**config.mk**
```make
export PLATFORM = ihp-sg13g2
export DESIGN_NAME = sync_gen_flat
export DESIGN_NICKNAME = d
export VERILOG_FILES = /design/src/rtl/sync_gen_if.sv /design/src/rtl/sync_gen.sv /design/src/flat_wrapper.sv
export SDC_FILE = /design/constraint.sdc
export NUM_CORES = 1
export LEC_CHECK = 0
export ABC_CLOCK_PERIOD_IN_PS = 1950
export CAP_MARGIN = 20
export CORE_AREA = 18 18 140 192
export CTS_CLUSTER_SIZE = 6
export DETAILED_ROUTE_END_ITERATION = 12
export DIE_AREA = 0 0 158 210
export DONT_BUFFER_PORTS = 1
export PLACE_DENSITY = 0.65
export SYNTH_ARGS = -nofsm -noshare
export SYNTH_HDL_FRONTEND = slang
export SYNTH_SLANG_ARGS = --single-unit
```
**constraint.sdc**
```tcl
create_clock -name clk -period 1.95 [get_ports clk]
set_input_delay 0.195 -clock clk [delete_from_list [all_inputs] [get_ports clk]]
set_output_delay 0.195 -clock clk [all_outputs]
set_load 0.05 [all_outputs]
```
**src/rtl/sync_gen_if.sv**
```systemverilog
// Control/status bundle between the line/frame timing generator and its host.
// The master side drives configuration and start/stop; the slave side is sync_gen.
`timescale 1ns/1ps
interface sync_gen_if #(
  parameter int PIX_W = 12,
  parameter int LN_W  = 11
);
  logic             start;
  logic             stop;
  logic             continuous;
  logic [PIX_W-1:0] pix_per_line;
  logic [LN_W-1:0]  lines_per_frame;
  logic [7:0]       hblank;
  logic             f_sync;
  logic             sync;
  logic             endLine;
  logic             endFrame;
  logic             busy;
  logic [PIX_W-1:0] pix_idx;
  logic [LN_W-1:0]  line_idx;

  modport master (
    output start, stop, continuous, pix_per_line, lines_per_frame, hblank,
    input  f_sync, sync, endLine, endFrame, busy, pix_idx, line_idx
  );

  modport slave (
    input  start, stop, continuous, pix_per_line, lines_per_frame, hblank,
    output f_sync, sync, endLine, endFrame, busy, pix_idx, line_idx
  );
endinterface

```
**src/rtl/sync_gen.sv**
```systemverilog
// Line/frame timing generator: sync/f_sync/endLine/endFrame strobes and pixel/line indices.
// Define SYNC_GEN_VBLANK_EN to insert a VBLANK_CYC-cycle vertical blanking state per frame.
//
//   state    | meaning
//   ---------+---------------------------------------------------
//   S_IDLE   | waiting for start, outputs quiet
//   S_SYNC   | one-cycle line-start strobe (f_sync on line 0)
//   S_ACTIVE | P active pixels, pix_idx counting up
//   S_HBLANK | H blanking cycles, endLine (endFrame on last line)
//   S_VBLANK | VBLANK_CYC cycles after the last line (macro only)
`timescale 1ns/1ps
module sync_gen #(
  parameter int PIX_W      = 12,
  parameter int LN_W       = 11,
  parameter int VBLANK_CYC = 64
) (
  input  logic        clk,
  input  logic        rst_n,
  sync_gen_if.slave   bus
);

  localparam int VB_W   = $clog2(VBLANK_CYC + 1);
  localparam int TMR_W0 = (PIX_W > 8) ? PIX_W : 8;
  localparam int TMR_W  = (TMR_W0 > VB_W) ? TMR_W0 : VB_W;

  typedef enum logic [2:0] {
    S_IDLE   = 3'd0,
    S_SYNC   = 3'd1,
    S_ACTIVE = 3'd2,
    S_HBLANK = 3'd3
`ifdef SYNC_GEN_VBLANK_EN
    , S_VBLANK = 3'd4
`endif
  } state_t;

  state_t           r_state;
  state_t           w_state_nxt;
  logic [TMR_W-1:0] r_tmr;
  logic [TMR_W-1:0] w_tmr_nxt;
  logic [PIX_W-1:0] r_p;
  logic [LN_W-1:0]  r_l;
  logic [7:0]       r_h;
  logic             r_cont;
  logic             r_stop_pend;
  logic [LN_W-1:0]  r_line;
  logic [LN_W-1:0]  w_line_nxt;
  logic [PIX_W-1:0] r_pix;
  logic [PIX_W-1:0] w_pix_nxt;
  logic             r_f_sync, r_sync, r_end_line, r_end_frame, r_busy;
  logic             w_f_sync_nxt, w_sync_nxt, w_end_line_nxt, w_end_frame_nxt, w_busy_nxt;
  logic             w_tmr_tc;
  logic             w_last_line;
  logic             w_stop_any;
  logic             w_frame_start;
  logic [PIX_W-1:0] w_p_eff;
  logic [LN_W-1:0]  w_l_eff;
  logic [7:0]       w_h_eff;

  assign w_tmr_tc    = (r_tmr == '0);
  assign w_last_line = (r_line == (r_l - LN_W'(1)));
  assign w_stop_any  = r_stop_pend | bus.stop;
  assign w_p_eff     = (bus.pix_per_line == '0)    ? PIX_W'(1) : bus.pix_per_line;
  assign w_l_eff     = (bus.lines_per_frame == '0) ? LN_W'(1)  : bus.lines_per_frame;
  assign w_h_eff     = (bus.hblank == '0)          ? 8'd1      : bus.hblank;

  always_ff @(posedge clk or negedge rst_n) begin
    if (!rst_n) begin
      r_state <= S_IDLE;
    end else begin
      r_state <= w_state_nxt;
    end
  end

  always_comb begin
    w_state_nxt = r_state;
    w_line_nxt  = r_line;
    case (r_state)
      S_IDLE: begin
        if (bus.start) begin
          w_state_nxt = S_SYNC;
          w_line_nxt  = '0;
        end
      end
      S_SYNC: w_state_nxt = S_ACTIVE;
      S_ACTIVE: begin
        if (w_tmr_tc) w_state_nxt = S_HBLANK;
      end
      S_HBLANK: begin
        if (w_tmr_tc) begin
          if (!w_last_line) begin
            w_state_nxt = S_SYNC;
            w_line_nxt  = r_line + LN_W'(1);
          end else begin
`ifdef SYNC_GEN_VBLANK_EN
            w_state_nxt = S_VBLANK;
`else
            w_state_nxt = (r_cont && !w_stop_any) ? S_SYNC : S_IDLE;
            w_line_nxt  = '0;
`endif
          end
        end
      end
`ifdef SYNC_GEN_VBLANK_EN
      S_VBLANK: begin
        if (w_tmr_tc) begin
          w_state_nxt = (r_cont && !w_stop_any) ? S_SYNC : S_IDLE;
          w_line_nxt  = '0;
        end
      end
`endif
      default: begin
        w_state_nxt = S_IDLE;
        w_line_nxt  = '0;
      end
    endcase
  end

  // Outputs are computed from the next state so the registered strobes line up with it.
  always_comb begin
    w_frame_start   = (w_state_nxt == S_SYNC) && (w_line_nxt == '0);
    w_sync_nxt      = (w_state_nxt == S_SYNC);
    w_f_sync_nxt    = w_frame_start;
    w_busy_nxt      = (w_state_nxt != S_IDLE);
    w_end_line_nxt  = (w_state_nxt == S_HBLANK);
    w_end_frame_nxt = (w_state_nxt == S_HBLANK) && (w_line_nxt == (r_l - LN_W'(1)));
`ifdef SYNC_GEN_VBLANK_EN
    if (w_state_nxt == S_VBLANK) begin
      w_end_line_nxt  = 1'b1;
      w_end_frame_nxt = 1'b1;
    end
`endif
    w_pix_nxt = '0;
    if (w_state_nxt == S_ACTIVE) begin
      w_pix_nxt = (r_state == S_ACTIVE) ? (r_pix + PIX_W'(1)) : '0;
    end
    w_tmr_nxt = r_tmr;
    if (w_state_nxt != r_state) begin
      case (w_state_nxt)
        S_ACTIVE: w_tmr_nxt = TMR_W'(r_p - PIX_W'(1));
        S_HBLANK: w_tmr_nxt = TMR_W'(r_h - 8'd1);
`ifdef SYNC_GEN_VBLANK_EN
        S_VBLANK: w_tmr_nxt = TMR_W'(VBLANK_CYC - 1);
`endif
        default:  w_tmr_nxt = '0;
      endcase
    end else if (!w_tmr_tc) begin
      w_tmr_nxt = r_tmr - TMR_W'(1);
    end
  end

  always_ff @(posedge clk or negedge rst_n) begin
    if (!rst_n) begin
      r_tmr       <= '0;
      r_p         <= PIX_W'(1);
      r_l         <= LN_W'(1);
      r_h         <= 8'd1;
      r_cont      <= 1'b0;
      r_stop_pend <= 1'b0;
      r_line      <= '0;
      r_pix       <= '0;
      r_f_sync    <= 1'b0;
      r_sync      <= 1'b0;
      r_end_line  <= 1'b0;
      r_end_frame <= 1'b0;
      r_busy      <= 1'b0;
    end else begin
      r_tmr       <= w_tmr_nxt;
      r_line      <= w_line_nxt;
      r_pix       <= w_pix_nxt;
      r_f_sync    <= w_f_sync_nxt;
      r_sync      <= w_sync_nxt;
      r_end_line  <= w_end_line_nxt;
      r_end_frame <= w_end_frame_nxt;
      r_busy      <= w_busy_nxt;
      if (w_frame_start) begin
        r_p    <= w_p_eff;
        r_l    <= w_l_eff;
        r_h    <= w_h_eff;
        r_cont <= bus.continuous;
      end
      // start+stop together in IDLE arms the stop so exactly one frame runs
      if (w_state_nxt == S_IDLE) begin
        r_stop_pend <= 1'b0;
      end else if (bus.stop && ((r_state != S_IDLE) || bus.start)) begin
        r_stop_pend <= 1'b1;
      end
    end
  end

  assign bus.f_sync   = r_f_sync;
  assign bus.sync     = r_sync;
  assign bus.endLine  = r_end_line;
  assign bus.endFrame = r_end_frame;
  assign bus.busy     = r_busy;
  assign bus.pix_idx  = r_pix;
  assign bus.line_idx = r_line;

endmodule

```
**src/flat_wrapper.sv**
```systemverilog
// flat-port wrapper written by rule: the top's interface ports become plain ports
module sync_gen_flat 
#(
  parameter int PIX_W      = 12,
  parameter int LN_W       = 11,
  parameter int VBLANK_CYC = 64
)
  (clk, rst_n, bus_start, bus_stop, bus_continuous, bus_pix_per_line, bus_lines_per_frame, bus_hblank, bus_f_sync, bus_sync, bus_endLine, bus_endFrame, bus_busy, bus_pix_idx, bus_line_idx);
  sync_gen_if #(.PIX_W(PIX_W), .LN_W(LN_W)) bus_i ();
  input  logic clk;
  input  logic rst_n;
  input wire logic [$bits(bus_i.start)-1:0] bus_start;
  input wire logic [$bits(bus_i.stop)-1:0] bus_stop;
  input wire logic [$bits(bus_i.continuous)-1:0] bus_continuous;
  input wire logic [$bits(bus_i.pix_per_line)-1:0] bus_pix_per_line;
  input wire logic [$bits(bus_i.lines_per_frame)-1:0] bus_lines_per_frame;
  input wire logic [$bits(bus_i.hblank)-1:0] bus_hblank;
  output wire logic [$bits(bus_i.f_sync)-1:0] bus_f_sync;
  output wire logic [$bits(bus_i.sync)-1:0] bus_sync;
  output wire logic [$bits(bus_i.endLine)-1:0] bus_endLine;
  output wire logic [$bits(bus_i.endFrame)-1:0] bus_endFrame;
  output wire logic [$bits(bus_i.busy)-1:0] bus_busy;
  output wire logic [$bits(bus_i.pix_idx)-1:0] bus_pix_idx;
  output wire logic [$bits(bus_i.line_idx)-1:0] bus_line_idx;
  assign bus_i.start = bus_start;
  assign bus_i.stop = bus_stop;
  assign bus_i.continuous = bus_continuous;
  assign bus_i.pix_per_line = bus_pix_per_line;
  assign bus_i.lines_per_frame = bus_lines_per_frame;
  assign bus_i.hblank = bus_hblank;
  assign bus_f_sync = bus_i.f_sync;
  assign bus_sync = bus_i.sync;
  assign bus_endLine = bus_i.endLine;
  assign bus_endFrame = bus_i.endFrame;
  assign bus_busy = bus_i.busy;
  assign bus_pix_idx = bus_i.pix_idx;
  assign bus_line_idx = bus_i.line_idx;
  sync_gen #(.PIX_W(PIX_W), .LN_W(LN_W), .VBLANK_CYC(VBLANK_CYC)) u_core (.clk(clk), .rst_n(rst_n), .bus(bus_i));
endmodule
```
* After elaboration in Yosys (flattened, before gate mapping)
Cells that the tools add are included.
** Operators by class
- $add $sub $neg :: 6
- Equal/unequal tests :: 10
- Muxes and demuxes :: 20
- Bitwise logic cells :: 1
- Reduce and logical (&&, ||, !) cells :: 17
** Operators by type and width (count)
- 2-to-1 mux 12 bit :: 5
- 2-to-1 mux 11 bit :: 4
- case mux 11 bit (3 select lines) :: 1
- logical NOT 12 bit :: 2
- case mux 12 bit (2 select lines) :: 1
- subtractor 12 x 1 -> 12 bit, second input constant :: 2
- == test 11 bit :: 2
- logical NOT 11 bit :: 2
- adder 12 x 1 -> 12 bit, second input constant :: 1
- == test 3 x 2 -> 1 bit, second input constant :: 4
- 2-to-1 mux 3 bit :: 4
- case mux 3 bit (4 select lines) :: 1
- adder 11 x 1 -> 11 bit, second input constant :: 1
- subtractor 11 x 1 -> 11 bit, second input constant :: 1
- subtractor 8 x 1 -> 9 bit, second input constant :: 1
- logical NOT 8 bit :: 1
- 2-to-1 mux 8 bit :: 1
- == test 3 x 1 -> 1 bit, second input constant :: 2
- logical NOT 3 bit :: 2
- nonzero test 3 bit :: 2
- logical AND 1 bit :: 4
- 2-to-1 mux 1 bit :: 3
- != test 3 bit :: 1
- != test 2 bit, second input constant :: 1
- 5 further kinds :: 5
** Storage, ports and cells
- Register bits after elaboration :: 76
- Output and inout port bits :: 28

* Logic depth before layout (Yosys ltp)
Gate-level depths: netlist (run 1).
- Depth in word-level cells :: 10
- Gate-level depth with buffers :: 16
- Depth with buffers taken out :: 10

* Least setup slack after synthesis (run 1)
Ideal clock, no wire load.
- Kind :: register to register
- Start point :: reg u_core.r_line[2] (netlist: u_core.bus.line_idx[2])
- End point :: reg u_core.r_l[10]
- Library setup time :: 0.119 ns
- Arrival time :: 2.049 ns
- Required time :: 1.831 ns
- Setup slack :: -0.218 ns
- Cell stages (with the launch flop) :: 15
- Path buffers :: 4
- Clock period less this slack :: 2.168 ns
- Path through :: dfrbpq_1 > buf_8 > xnor2_1 > and4_1 > a221oi_1 > nor4_2 > and3_1 > buf_8 > nor2_1 > a21o_1 > mux2_2 > or4_1 > buf_8 > buf_16 > mux2_1
** On the way
- Longest elaborated chain between the ends :: 6
- Elaborated cells on any way between the ends :: 12
** RTL lines
- start, declared :: line sync_gen.sv:45 : logic [LN_W-1:0] r_line;
- start signal, assigned :: line sync_gen.sv:168 : r_line <= w_line_nxt;
- adder 11 x 1 -> 11 bit or == test 11 bit (tied branches) :: line sync_gen.sv:92, sync_gen.sv:60
- 2-to-1 mux 11 bit (*) :: line sync_gen.sv:90 : if (!w_last_line) begin
- 2-to-1 mux 11 bit (*) :: line sync_gen.sv:89 : if (w_tmr_tc) begin
- case mux 11 bit (3 select lines) (*) :: line sync_gen.sv:77 : case (r_state)
- named net u_core.w_line_nxt[8] :: line sync_gen.sv:46 : logic [LN_W-1:0] w_line_nxt;
- logical NOT 11 bit (*) :: line sync_gen.sv:120 : w_frame_start = (w_state_nxt == S_SYNC) && (w_line_nxt == '0);
- logical AND 1 bit (*) :: line sync_gen.sv:120
- end signal, assigned :: line sync_gen.sv:177 : r_l <= w_l_eff;
- end, declared :: line sync_gen.sv:41 : logic [LN_W-1:0] r_l;
Mark *: on every way through the listed nets, which the timed path passes. The rest lies on a longest branch.
A chain may end at the register's enable or synchronous reset.

* Worst setup path after layout (run 1)
- Start point :: reg u_core.r_l[0]
- End point :: reg u_core.r_h[3]
** On the way
- Longest elaborated chain between the ends :: 7
- Elaborated cells on any way between the ends :: 11
** RTL lines
- subtractor 11 x 1 -> 11 bit :: line sync_gen.sv:60 : assign w_last_line = (r_line == (r_l - LN_W'(1)));
- == test 11 bit :: line sync_gen.sv:60
- 2-to-1 mux 11 bit :: line sync_gen.sv:90
- 2-to-1 mux 11 bit :: line sync_gen.sv:89
- case mux 11 bit (3 select lines) :: line sync_gen.sv:77
- named net u_core.w_line_nxt[5] :: line sync_gen.sv:46
- logical NOT 11 bit :: line sync_gen.sv:120
- logical AND 1 bit :: line sync_gen.sv:120
- end signal, assigned :: line sync_gen.sv:178 : r_h <= w_h_eff;
- end, declared :: line sync_gen.sv:42 : logic [7:0] r_h;
The timed path passes the listed nets, and every way through them passes these cells.

==> impl_metrics.env, run 1 <==
export IMPL_rsz0062_at_grt="yes"
export IMPL_ys_types=37
export IMPL_setup_viol=46
export IMPL_core_rowCount=45
export IMPL_root_buffer="buf_8"
export IMPL_numCtsBuffers=17
export IMPL_fin_skew_ns=0.0113
export IMPL_first_global_vias=4713
export IMPL_mostFrequentLayoutCell="buf_1"
export IMPL_synth_seq_cells=75
export IMPL_reg2reg_from="u_core.r_l[0]"
export IMPL_synth_top_cell_by_area="dfrbpq_1"
export IMPL_finish_utilization_pct=54.7
export IMPL_antenna_found_initial=0
export IMPL_htree_levels=4
export IMPL_drive_above_1_share_pct=14.4
export IMPL_cap_violations=0
export IMPL_min_period_ns=2.24
export IMPL_power_per_cell_area_nw_per_um2=345
export IMPL_worst_setup_path_end_kind="register"
export IMPL_dp_cells=694
export IMPL_synth_area_per_cell_um2=15.9
export IMPL_die_w_um=158
export IMPL_vdd_drop_max_uv=7050
export IMPL_syn_area_um2=9220
export IMPL_synth_top_area_share_pct=39.9
export IMPL_timing_rr_end="u_core.r_h[3]"
export IMPL_wl_metal2_mm=11.5
export IMPL_final_cells=749
export IMPL_place_hpwl_mm=15.8
export IMPL_die_y_um=210
export IMPL_period_share_pct=115
export IMPL_grt_max_degree=76
export IMPL_grtUsageTotal_pct=8.33
export IMPL_grt_first_pass_wirelength_mm=31.8
export IMPL_maxSlewHeadroom_pct=87.5
export IMPL_synthCells=581
export IMPL_drv_fanout=1
export IMPL_critPathMaxFanout=6
export IMPL_cts_tree="done"
export IMPL_whs_ns=0.0153
export IMPL_design_core_area_um2=20700
export IMPL_place_congestion=0.519
export IMPL_ant_nets=0
export IMPL_worst_slack_ns=-0.287
export IMPL_wl_metal4_mm=1.64
export IMPL_critPathKind="reg -> reg"
export IMPL_diodes=0
export IMPL_crit_path_start_kind="register"
export IMPL_yosysSeqAreaShare_pct=39.9
export IMPL_hold_path_class="in -> async"
export IMPL_layout_common_cells="146 x buf_1, 65 x dfrbpq_1, 53 x o21ai_1"
export IMPL_slew_violations=0
export IMPL_syn_nets=617
export IMPL_drc=0
export IMPL_arrival_ns=2.41
export IMPL_wl_metal3_mm=7.41
export IMPL_clk_latency_ns=0.30
export IMPL_taps=0
export IMPL_cts_sinks=75
export IMPL_nets=772
export IMPL_max_clock_freq_mhz=447
export IMPL_violations="max-fanout violations, negative setup slack"
export IMPL_overflow=0
export IMPL_wl_per_cell_um=27.5
export IMPL_clk_path_buf_depth=2
export IMPL_io_pins=64
export IMPL_drtIter0Drc=321
export IMPL_routed_wl_mm=20.6
export IMPL_clk_pin_slew_ns=0.03
export IMPL_numPortBuffers=0
export IMPL_status="finished with violations"
export IMPL_die_area_um2=33200
export IMPL_synthTopCellsByArea="dfrbpq_1 40%, mux2_1 6.7%, o21ai_1 5.2%"
export IMPL_ff2ff_path_depth=15
export IMPL_start_util_pct=44.6
export IMPL_area_delta_synth_final_pct=22.7
export IMPL_p_leak_uw=0.669
export IMPL_dr_pass1_iters=5
export IMPL_route_vias_total=4945
export IMPL_finalHoldViolCount=0
export IMPL_via_per_inst=6.60
export IMPL_tightest_slew_ns=0.312
export IMPL_r2r_slack_ns=-0.29
export IMPL_ys_warn_count=1
export IMPL_required_ns=2.13
[stage by stage]
stage | setup TNS (ns) | instance area, um^2 | setup slack (ns) | total power, uW
after detailed placement | -10.36 | 9820 | -0.276 | 2080
final | -10.17 | 11300 | -0.287 | 3910
after CTS | -7.73 | 11100 | -0.232 | 3930
after global placement | -8.20 | 9820 | -0.229 | 2080
after floorplan | -2.35 | 9240 | -0.0795 | 2080
after global routing | -15.20 | 11300 | -0.369 | 3990
[power by group]
group | internal, uW | total [uW] | switching [uW]
combinational | 7.97 | 11.3 | 3.20
clock | 1290 | 1840 | 546
sequential | 2060 | 2060 | 0.0000000000000126
[layer usage]
metal	GRT usage, %	part of all wire, %	up-vias
Metal1	-	-	2426
Metal5	0	0.0049	-
Metal4	0.434	8.0	2
Metal2	23.6	56	2285
Metal3	10.5	36	232
[timing repair]
| item | 4_1_cts | 5_1_grt |
|---|---|---|
| hold buffers | 6 | 0 |
| setup buffers | 12 | 8 |
| endpoints found under the setup margin | 46 | 52 |
| pin swaps | 15 | 15 |
| gates resized for setup | 41 | 25 |
| endpoints found under the hold margin | 6 | 0 |
[worst max-delay path, cell delays in order (launching register included)]
cell      delay [ns]
dfrbpq_2        0.20
buf_8           0.08
nand2b_1        0.07
buf_2           0.09
o21ai_1         0.13
a21oi_2         0.10
nor4_2          0.22
and3_2          0.25
nor2_1          0.09
buf_1           0.12
nand3b_1        0.06
nand2b_1        0.08
or4_1           0.28
buf_8           0.13
buf_2           0.09
mux2_2          0.14
[cell families after synthesis]
logic type	Yosys count	synth area share [%]
AND/OR/NAND/NOR	246	24.7
buffers and inverters	61	8.27
flip-flops	75	39.9
AO/OA/AOI/OAI	117	12.7
multiplexers	38	7.56
XOR/XNOR	44	6.93
[flip-flops by register name (all words and copies together) (netlist names)]
signal / cells
u_core.bus.endLine: 1
u_core.bus.sync: 1
u_core.r_state: 2
u_core.bus.line_idx: 11
u_core.bus.pix_idx: 12
u_core.bus.busy: 1
u_core.bus.endFrame: 1
u_core.r_stop_pend: 1
u_core.r_cont: 1
u_core.r_l: 11
u_core.r_tmr: 12
u_core.bus.f_sync: 1
u_core.r_h: 8
u_core.r_p: 12
[cell usage after synthesis (all sizes together)]
cell type,instances
o21ai,53
nand4,14
or3,4
xnor2,25
nand2b,22
nor2b,8
nand2,44
or2,5
or4,3
nand3,27
and2,12
mux2,38
nor3,28
inv,16
nand3b,6
and3,8
nor4,13
nor2,47
a21oi,33
xor2,19
a21o,11
buf,45
a22oi,12
and4,5
a221oi,8
dfrbpq,75
[cell type report]
cell class                 count  area, um^2
clock inverter                 5        27.2
fill                        1110        9350
clock buffer                  27         822
inverter                      16        88.9
timing repair buffer         181        1770
multi-input combinational    445        4910
sequential                    75        3690
[worst max-delay path by stage]
stage / startpoint / to / depth (start not counted)
global placement: u_core.r_l[0] / u_core.r_p[7] / 14
detailed placement: u_core.r_l[0] / u_core.r_p[5] / 13
CTS: u_core.r_l[0] / u_core.r_h[5] / 13
finish: u_core.r_l[0] / u_core.r_h[3] / 15
global route: u_core.r_l[0] / u_core.r_h[5] / 15
floorplan: u_core.bus.line_idx[2] / u_core.r_l[10] / 15
No activity file was read; power rests on OpenSTA's default activity.
==> run 2: changes to the inputs <==
Settings changed: ABC_CLOCK_PERIOD_IN_PS 1950 to 2100, PLACE_DENSITY 0.65 to 0.62.
Clock period 1.95 ns to 2.1 ns, I/O delays scaled along.
==> impl_metrics.env, run 2 (synthesis results as in run 1) <==
export IMPL_status="finished with violations"
export IMPL_violations="max-fanout violations, negative setup slack"
export IMPL_power_per_cell_area_nw_per_um2=341
export IMPL_mostFrequentLayoutCell="buf_1"
export IMPL_wl_per_cell_um=26.8
export IMPL_io_pins=64
export IMPL_period_share_pct=104
export IMPL_clkPwrFrac_pct=47.2
export IMPL_seqCellArea_um2=3690
export IMPL_dr_pass1_iters=5
export IMPL_dp_cells=650
export IMPL_diodes=0
export IMPL_cp_slowest_cell="or4_1"
export IMPL_finalHoldViolCount=0
export IMPL_design_core_area_um2=20700
export IMPL_overflow=0
export IMPL_ant_nets=0
export IMPL_min_period_ns=2.19
export IMPL_critPathMaxFanout=8
export IMPL_layout_common_cells="131 x buf_1, 65 x dfrbpq_1, 53 x o21ai_1"
export IMPL_power_frac_comb_pct=0.1
export IMPL_die_y_um=210
export IMPL_root_buffer="buf_8"
export IMPL_rsz0062_at_grt="yes"
export IMPL_p_sw_share_pct=14.2
export IMPL_crit_path_max_incr_delay_ns=0.25
export IMPL_multi_input_area_um2=4810
export IMPL_routed_wl_mm=18.9
export IMPL_p_int_uw=3110
export IMPL_maxSlewHeadroom_pct=88.1
export IMPL_cts_sinks=75
export IMPL_finish_utilization_pct=51.5
export IMPL_htree_levels=4
export IMPL_place_hpwl_mm=14.8
export IMPL_required_ns=2.27
export IMPL_fin_skew_ns=0.0101
export IMPL_route_vias_total=4597
export IMPL_place_congestion=0.533
export IMPL_tightest_slew_ns=0.299
export IMPL_numPortBuffers=0
export IMPL_die_area_um2=33200
export IMPL_switchingPower_uw=514
export IMPL_vdd_drop_max_uv=6300
export IMPL_first_global_vias=4438
export IMPL_pwr_share_seq_pct=52.7
export IMPL_die_w_um=158
export IMPL_area_delta_synth_final_pct=15.4
export IMPL_drv_fanout=1
export IMPL_clk_pin_slew_ns=0.03
export IMPL_worst_slack_ns=-0.0933
export IMPL_numCtsBuffers=17
export IMPL_slew_violations=0
export IMPL_nFillCells=1200
export IMPL_via_per_inst=6.50
export IMPL_start_util_pct=44.6
export IMPL_setup_viol=33
export IMPL_arrival_ns=2.37
export IMPL_max_clock_freq_mhz=456
export IMPL_taps=0
export IMPL_antenna_found_initial=0
export IMPL_drive_above_1_share_pct=8.91
export IMPL_nets=730
export IMPL_cp_cell_sequence="nor2_2 > nand4_1 > mux2_1 > nor4_2 > nand3_1 > a21o_1 > nor4_2 > o21ai_1 > or4_1 > buf_8 > buf_2 > mux2_1"
export IMPL_hold_path_class="in -> async"
export IMPL_p_leak_uw=0.684
export IMPL_core_rowCount=45
export IMPL_worst_setup_path_end_kind="register"
export IMPL_critPathKind="reg -> reg"
export IMPL_drc=0
export IMPL_cap_violations=0
export IMPL_final_cells=707
export IMPL_clk_latency_ns=0.30
export IMPL_crit_path_start_kind="register"
export IMPL_grt_max_degree=76
export IMPL_drtIter0Drc=306
export IMPL_cts_tree="done"
export IMPL_grt_first_pass_wirelength_mm=29.6
export IMPL_grtUsageTotal_pct=7.84
export IMPL_clk_path_buf_depth=2
==> run 2: area by class of cell <==
cell class | instances | share of cell area, %
clock inverter | 5 | 0.256
multi-input combinational | 445 | 45.2
clock buffer | 27 | 7.73
inverter | 16 | 0.819
timing repair buffer | 139 | 11.3
sequential | 75 | 34.7
==> run 2: final timing paths <==
kind,from,to,slack (ns),cells after the start
worst max-delay path,u_core.r_l[2],u_core.r_p[3],-0.09,12
worst min-delay path,rst_n,u_core.bus.f_sync,0.03,0
worst max register to register,u_core.r_l[2],u_core.r_p[3],-0.09,12
worst min register to register,u_core.r_stop_pend,u_core.r_stop_pend,0.28,2
max in group asynchronous,rst_n,u_core.r_state[1],2.03,0
min in group clk,bus_pix_per_line[10],u_core.r_p[10],0.04,1
==> run 2: power by group through the flow <==
stage	clock network, uW	logic [uW]	registers, uW
floorplan	0	2.33	1930
global placement	0	2.89	1930
detailed placement	0	2.90	1930
CTS	1740	2.93	1910
global route	1800	3.33	1910
finish	1710	2.88	1910
==> run 2: critical path: cells and delay by family (launching register included) <==
| kind | cells | cell delay, ns |
|---|---|---|
| buffers and inverters | 2 | 0.21 |
| flip-flops | 1 | 0.21 |
| AO/OA/AOI/OAI | 2 | 0.31 |
| AND/OR/NAND/NOR | 6 | 1.01 |
| multiplexers | 2 | 0.31 |
==> run 2: through the flow <==
stage          area [um^2]  hold slack [ns]  total power (uW)  TNS [ns]  setup WS (ns)
2_1_floorplan         9220            0.259              1930         0         0.0290
6_report             10600           0.0263              3630     -2.40        -0.0933
5_1_grt              10600          0.00592              3710     -6.98         -0.203
4_1_cts              10500           0.0206              3650    -0.131        -0.0139
3_5_place_dp          9460            0.279              1930     -4.67         -0.157
3_3_place_gp          9460            0.275              1930     -2.98         -0.109
==> run 2: metal layers <==
| layer | global-route usage [%] | wire (um) |
|---|---|---|
| Metal2 | 20.1 | 9970 |
| Metal3 | 11.7 | 7920 |
| Metal4 | 0.263 | 1060 |
| Metal5 | 0 | 0 |
==> run 2: repair_timing <==
item	in CTS	in global routing
gates resized for setup	17	8
hold buffers	0	0
pin swaps	16	11
setup buffers	19	8
endpoints found under the setup margin	37	46
==> run 3: changes to the inputs <==
--- a/config.mk
+++ b/config.mk
@@ -7,8 +7,9 @@
 export LEC_CHECK = 0
+export ABC_AREA = 1
 export ABC_CLOCK_PERIOD_IN_PS = 2100
 export CAP_MARGIN = 20
-export CORE_AREA = 18 18 140 192
+export CORE_AREA = 18 18 134 182
 export CTS_CLUSTER_SIZE = 6
 export DETAILED_ROUTE_END_ITERATION = 12
-export DIE_AREA = 0 0 158 210
+export DIE_AREA = 0 0 152 200
 export DONT_BUFFER_PORTS = 1
--- a/constraint.sdc
+++ b/constraint.sdc
@@ -3,2 +3,2 @@
 set_output_delay 0.21 -clock clk [all_outputs]
-set_load 0.05 [all_outputs]
+set_load 0.02 [all_outputs]
==> impl_metrics.env, run 3 <==
export IMPL_grtUsageTotal_pct=8.13
export IMPL_drc=0
export IMPL_first_global_vias=4287
export IMPL_rsz0062_at_grt="yes"
export IMPL_cp_slowest_cell="nor4_2"
export IMPL_period_share_pct=118
export IMPL_drv_fanout=1
export IMPL_synthTopCellsByArea="dfrbpq_1 45%, nand2_1 15%, nor2_1 5.3%"
export IMPL_io_pins=64
export IMPL_critPathMaxFanout=8
export IMPL_setup_viol=46
export IMPL_r2r_slack_ns=-0.38
export IMPL_cts_sinks=75
export IMPL_clk_latency_ns=0.29
export IMPL_power_per_cell_area_nw_per_um2=544
export IMPL_dr_pass1_iters=4
export IMPL_root_buffer="buf_8"
export IMPL_start_util_pct=43.6
export IMPL_cp_cell_sequence="nor3_2 > buf_2 > nand3_1 > nor2b_2 > nand2_2 > buf_1 > nand2_2 > xnor2_1 > nand2_2 > nor2_1 > nand3_1 > nor2b_2 > buf_2 > nor2_1 > nor2_2 > nand2b_1 > nor4_2 > buf_8 > nand3_1 > buf_4 > buf_8 > nand2_1 > nand2_1"
export IMPL_syn_area_um2=8200
export IMPL_cap_violations=0
export IMPL_synthCells=609
export IMPL_wl_per_cell_um=23.4
export IMPL_synth_area_per_cell_um2=13.5
export IMPL_ys_warn_count=1
export IMPL_drive_above_1_share_pct=19.6
export IMPL_ff2ff_path_depth=23
export IMPL_diodes=0
export IMPL_numPortBuffers=0
export IMPL_violations="max-fanout violations, negative setup slack"
export IMPL_status="finished with violations"
export IMPL_vdd_drop_max_uv=4720
export IMPL_layout_common_cells="129 x nand2_1, 111 x buf_1, 77 x inv_1"
export IMPL_numCtsBuffers=17
export IMPL_route_vias_total=4578
export IMPL_clk_path_buf_depth=2
export IMPL_nets=799
export IMPL_arrival_ns=2.65
export IMPL_die_w_um=152
export IMPL_whs_ns=0.0224
export IMPL_routed_wl_mm=18.0
export IMPL_syn_nets=645
export IMPL_synth_top_area_share_pct=44.8
export IMPL_synth_top_cells_by_count="170 x nand2_1, 77 x inv_1, 75 x dfrbpq_1, 60 x nor2_1, 37 x nand4_1"
export IMPL_nFillCells=1042
export IMPL_min_period_ns=2.48
export IMPL_p_leak_uw=0.580
export IMPL_cts_tree="done"
export IMPL_grt_max_degree=76
export IMPL_multi_input_area_um2=4140
export IMPL_max_clock_freq_mhz=404
export IMPL_crit_path_max_incr_delay_ns=0.24
export IMPL_synth_most_common_cell="nand2_1"
export IMPL_via_per_inst=5.98
export IMPL_holdBufCountCts=0
export IMPL_timing_rr_end="u_core.r_p[11]"
export IMPL_mostFrequentLayoutCell="nand2_1"
export IMPL_design_core_area_um2=18800
export IMPL_ant_nets=0
export IMPL_die_area_um2=30400
export IMPL_hold_path_class="in -> async"
export IMPL_worst_slack_ns=-0.376
export IMPL_clk_pin_slew_ns=0.03
export IMPL_fin_total_pwr_uw=5780
export IMPL_critPathKind="reg -> reg"
export IMPL_required_ns=2.28
export IMPL_antenna_found_initial=0
export IMPL_place_hpwl_mm=13.6
export IMPL_overflow=0
export IMPL_crit_path_start_kind="register"
export IMPL_fin_skew_ns=0.00784
export IMPL_finalHoldViolCount=0
export IMPL_place_congestion=0.529
export IMPL_drtIter0Drc=312
export IMPL_maxSlewHeadroom_pct=90.0
export IMPL_synth_top_cell_by_area="dfrbpq_1"
export IMPL_worst_setup_path_end_kind="register"
export IMPL_yosysSeqAreaShare_pct=44.8
export IMPL_taps=0
export IMPL_seqCellArea_um2=3680
export IMPL_die_y_um=200
export IMPL_synth_seq_cells=75
export IMPL_slew_violations=0
export IMPL_grt_first_pass_wirelength_mm=27.9
export IMPL_reg2reg_from="u_core.r_l[1]"
export IMPL_core_rowCount=43
export IMPL_ys_flop_type="dfrbpq_1"
export IMPL_htree_levels=4
export IMPL_ys_types=28
export IMPL_tightest_slew_ns=0.252
export IMPL_area_delta_synth_final_pct=29.5
==> run 3: kinds of logic after synthesis <==
kind of cell | after synthesis | share of synthesized area (%)
XOR/XNOR | 26 | 4.60
AND/OR/NAND/NOR | 361 | 36.6
buffers and inverters | 99 | 7.96
flip-flops | 75 | 44.8
AO/OA/AOI/OAI | 48 | 6.06
==> run 3: cell type report <==
cell class / instances / share of cell area [%]
clock buffer: 17 / 7.06
clock inverter: 5 / 0.256
sequential: 75 / 34.6
multi-input combinational: 435 / 39.0
inverter: 77 / 4.24
timing repair buffer: 157 / 14.8
==> run 3: worst max-delay path by stage <==
stage | start | to | slack (ns)
after floorplan | u_core.r_tmr[1] | u_core.r_l[1] | -0.22
after global placement | u_core.r_l[1] | u_core.r_cont | -0.41
after detailed placement | u_core.r_l[1] | u_core.r_cont | -0.44
after CTS | u_core.r_l[0] | u_core.r_p[1] | -0.29
after global routing | u_core.r_l[1] | u_core.r_l[8] | -0.56
final | u_core.r_l[1] | u_core.r_p[11] | -0.38
==> run 3: worst max-delay path: cells and delay by family, from the launching register on <==
| kind | cells | cell delay, ns |
|---|---|---|
| flops | 1 | 0.20 |
| buf+inv | 6 | 0.64 |
| xor+xnor | 1 | 0.10 |
| simple gates | 16 | 1.40 |
==> run 3: repair_timing <==
action,CTS,global route
pin swaps,23,22
endpoints found under the setup margin,48,52
setup buffers,12,15
resized for setup,73,37
gates cloned,0,0
==> run 3: through the flow <==
step	area, um^2	setup slack [ns]	cells	setup TNS (ns)	utilization, %
2_1_floorplan	8220	-0.217	609	-6.99	-
3_3_place_gp	9120	-0.411	723	-16.47	48.5
3_5_place_dp	9120	-0.440	723	-18.25	48.5
4_1_cts	10300	-0.295	757	-11.29	55.0
5_1_grt	10600	-0.558	766	-22.39	56.5
6_report	10600	-0.376	766	-14.14	56.5
==> run 3: power by group <==
group          internal [uW]  total, uW  switching [uW]
logic                    866       1720             858
registers               2300       2440             134
clock network           1150       1620             475
==> run 3: routing by layer <==
layer	global-route usage, %	vias to the layer above	wire length, um
Metal1	-	2348	-
Metal2	23.6	2038	10200
Metal3	10.4	190	6430
Metal4	0.400	2	1240
Metal5	0	-	32
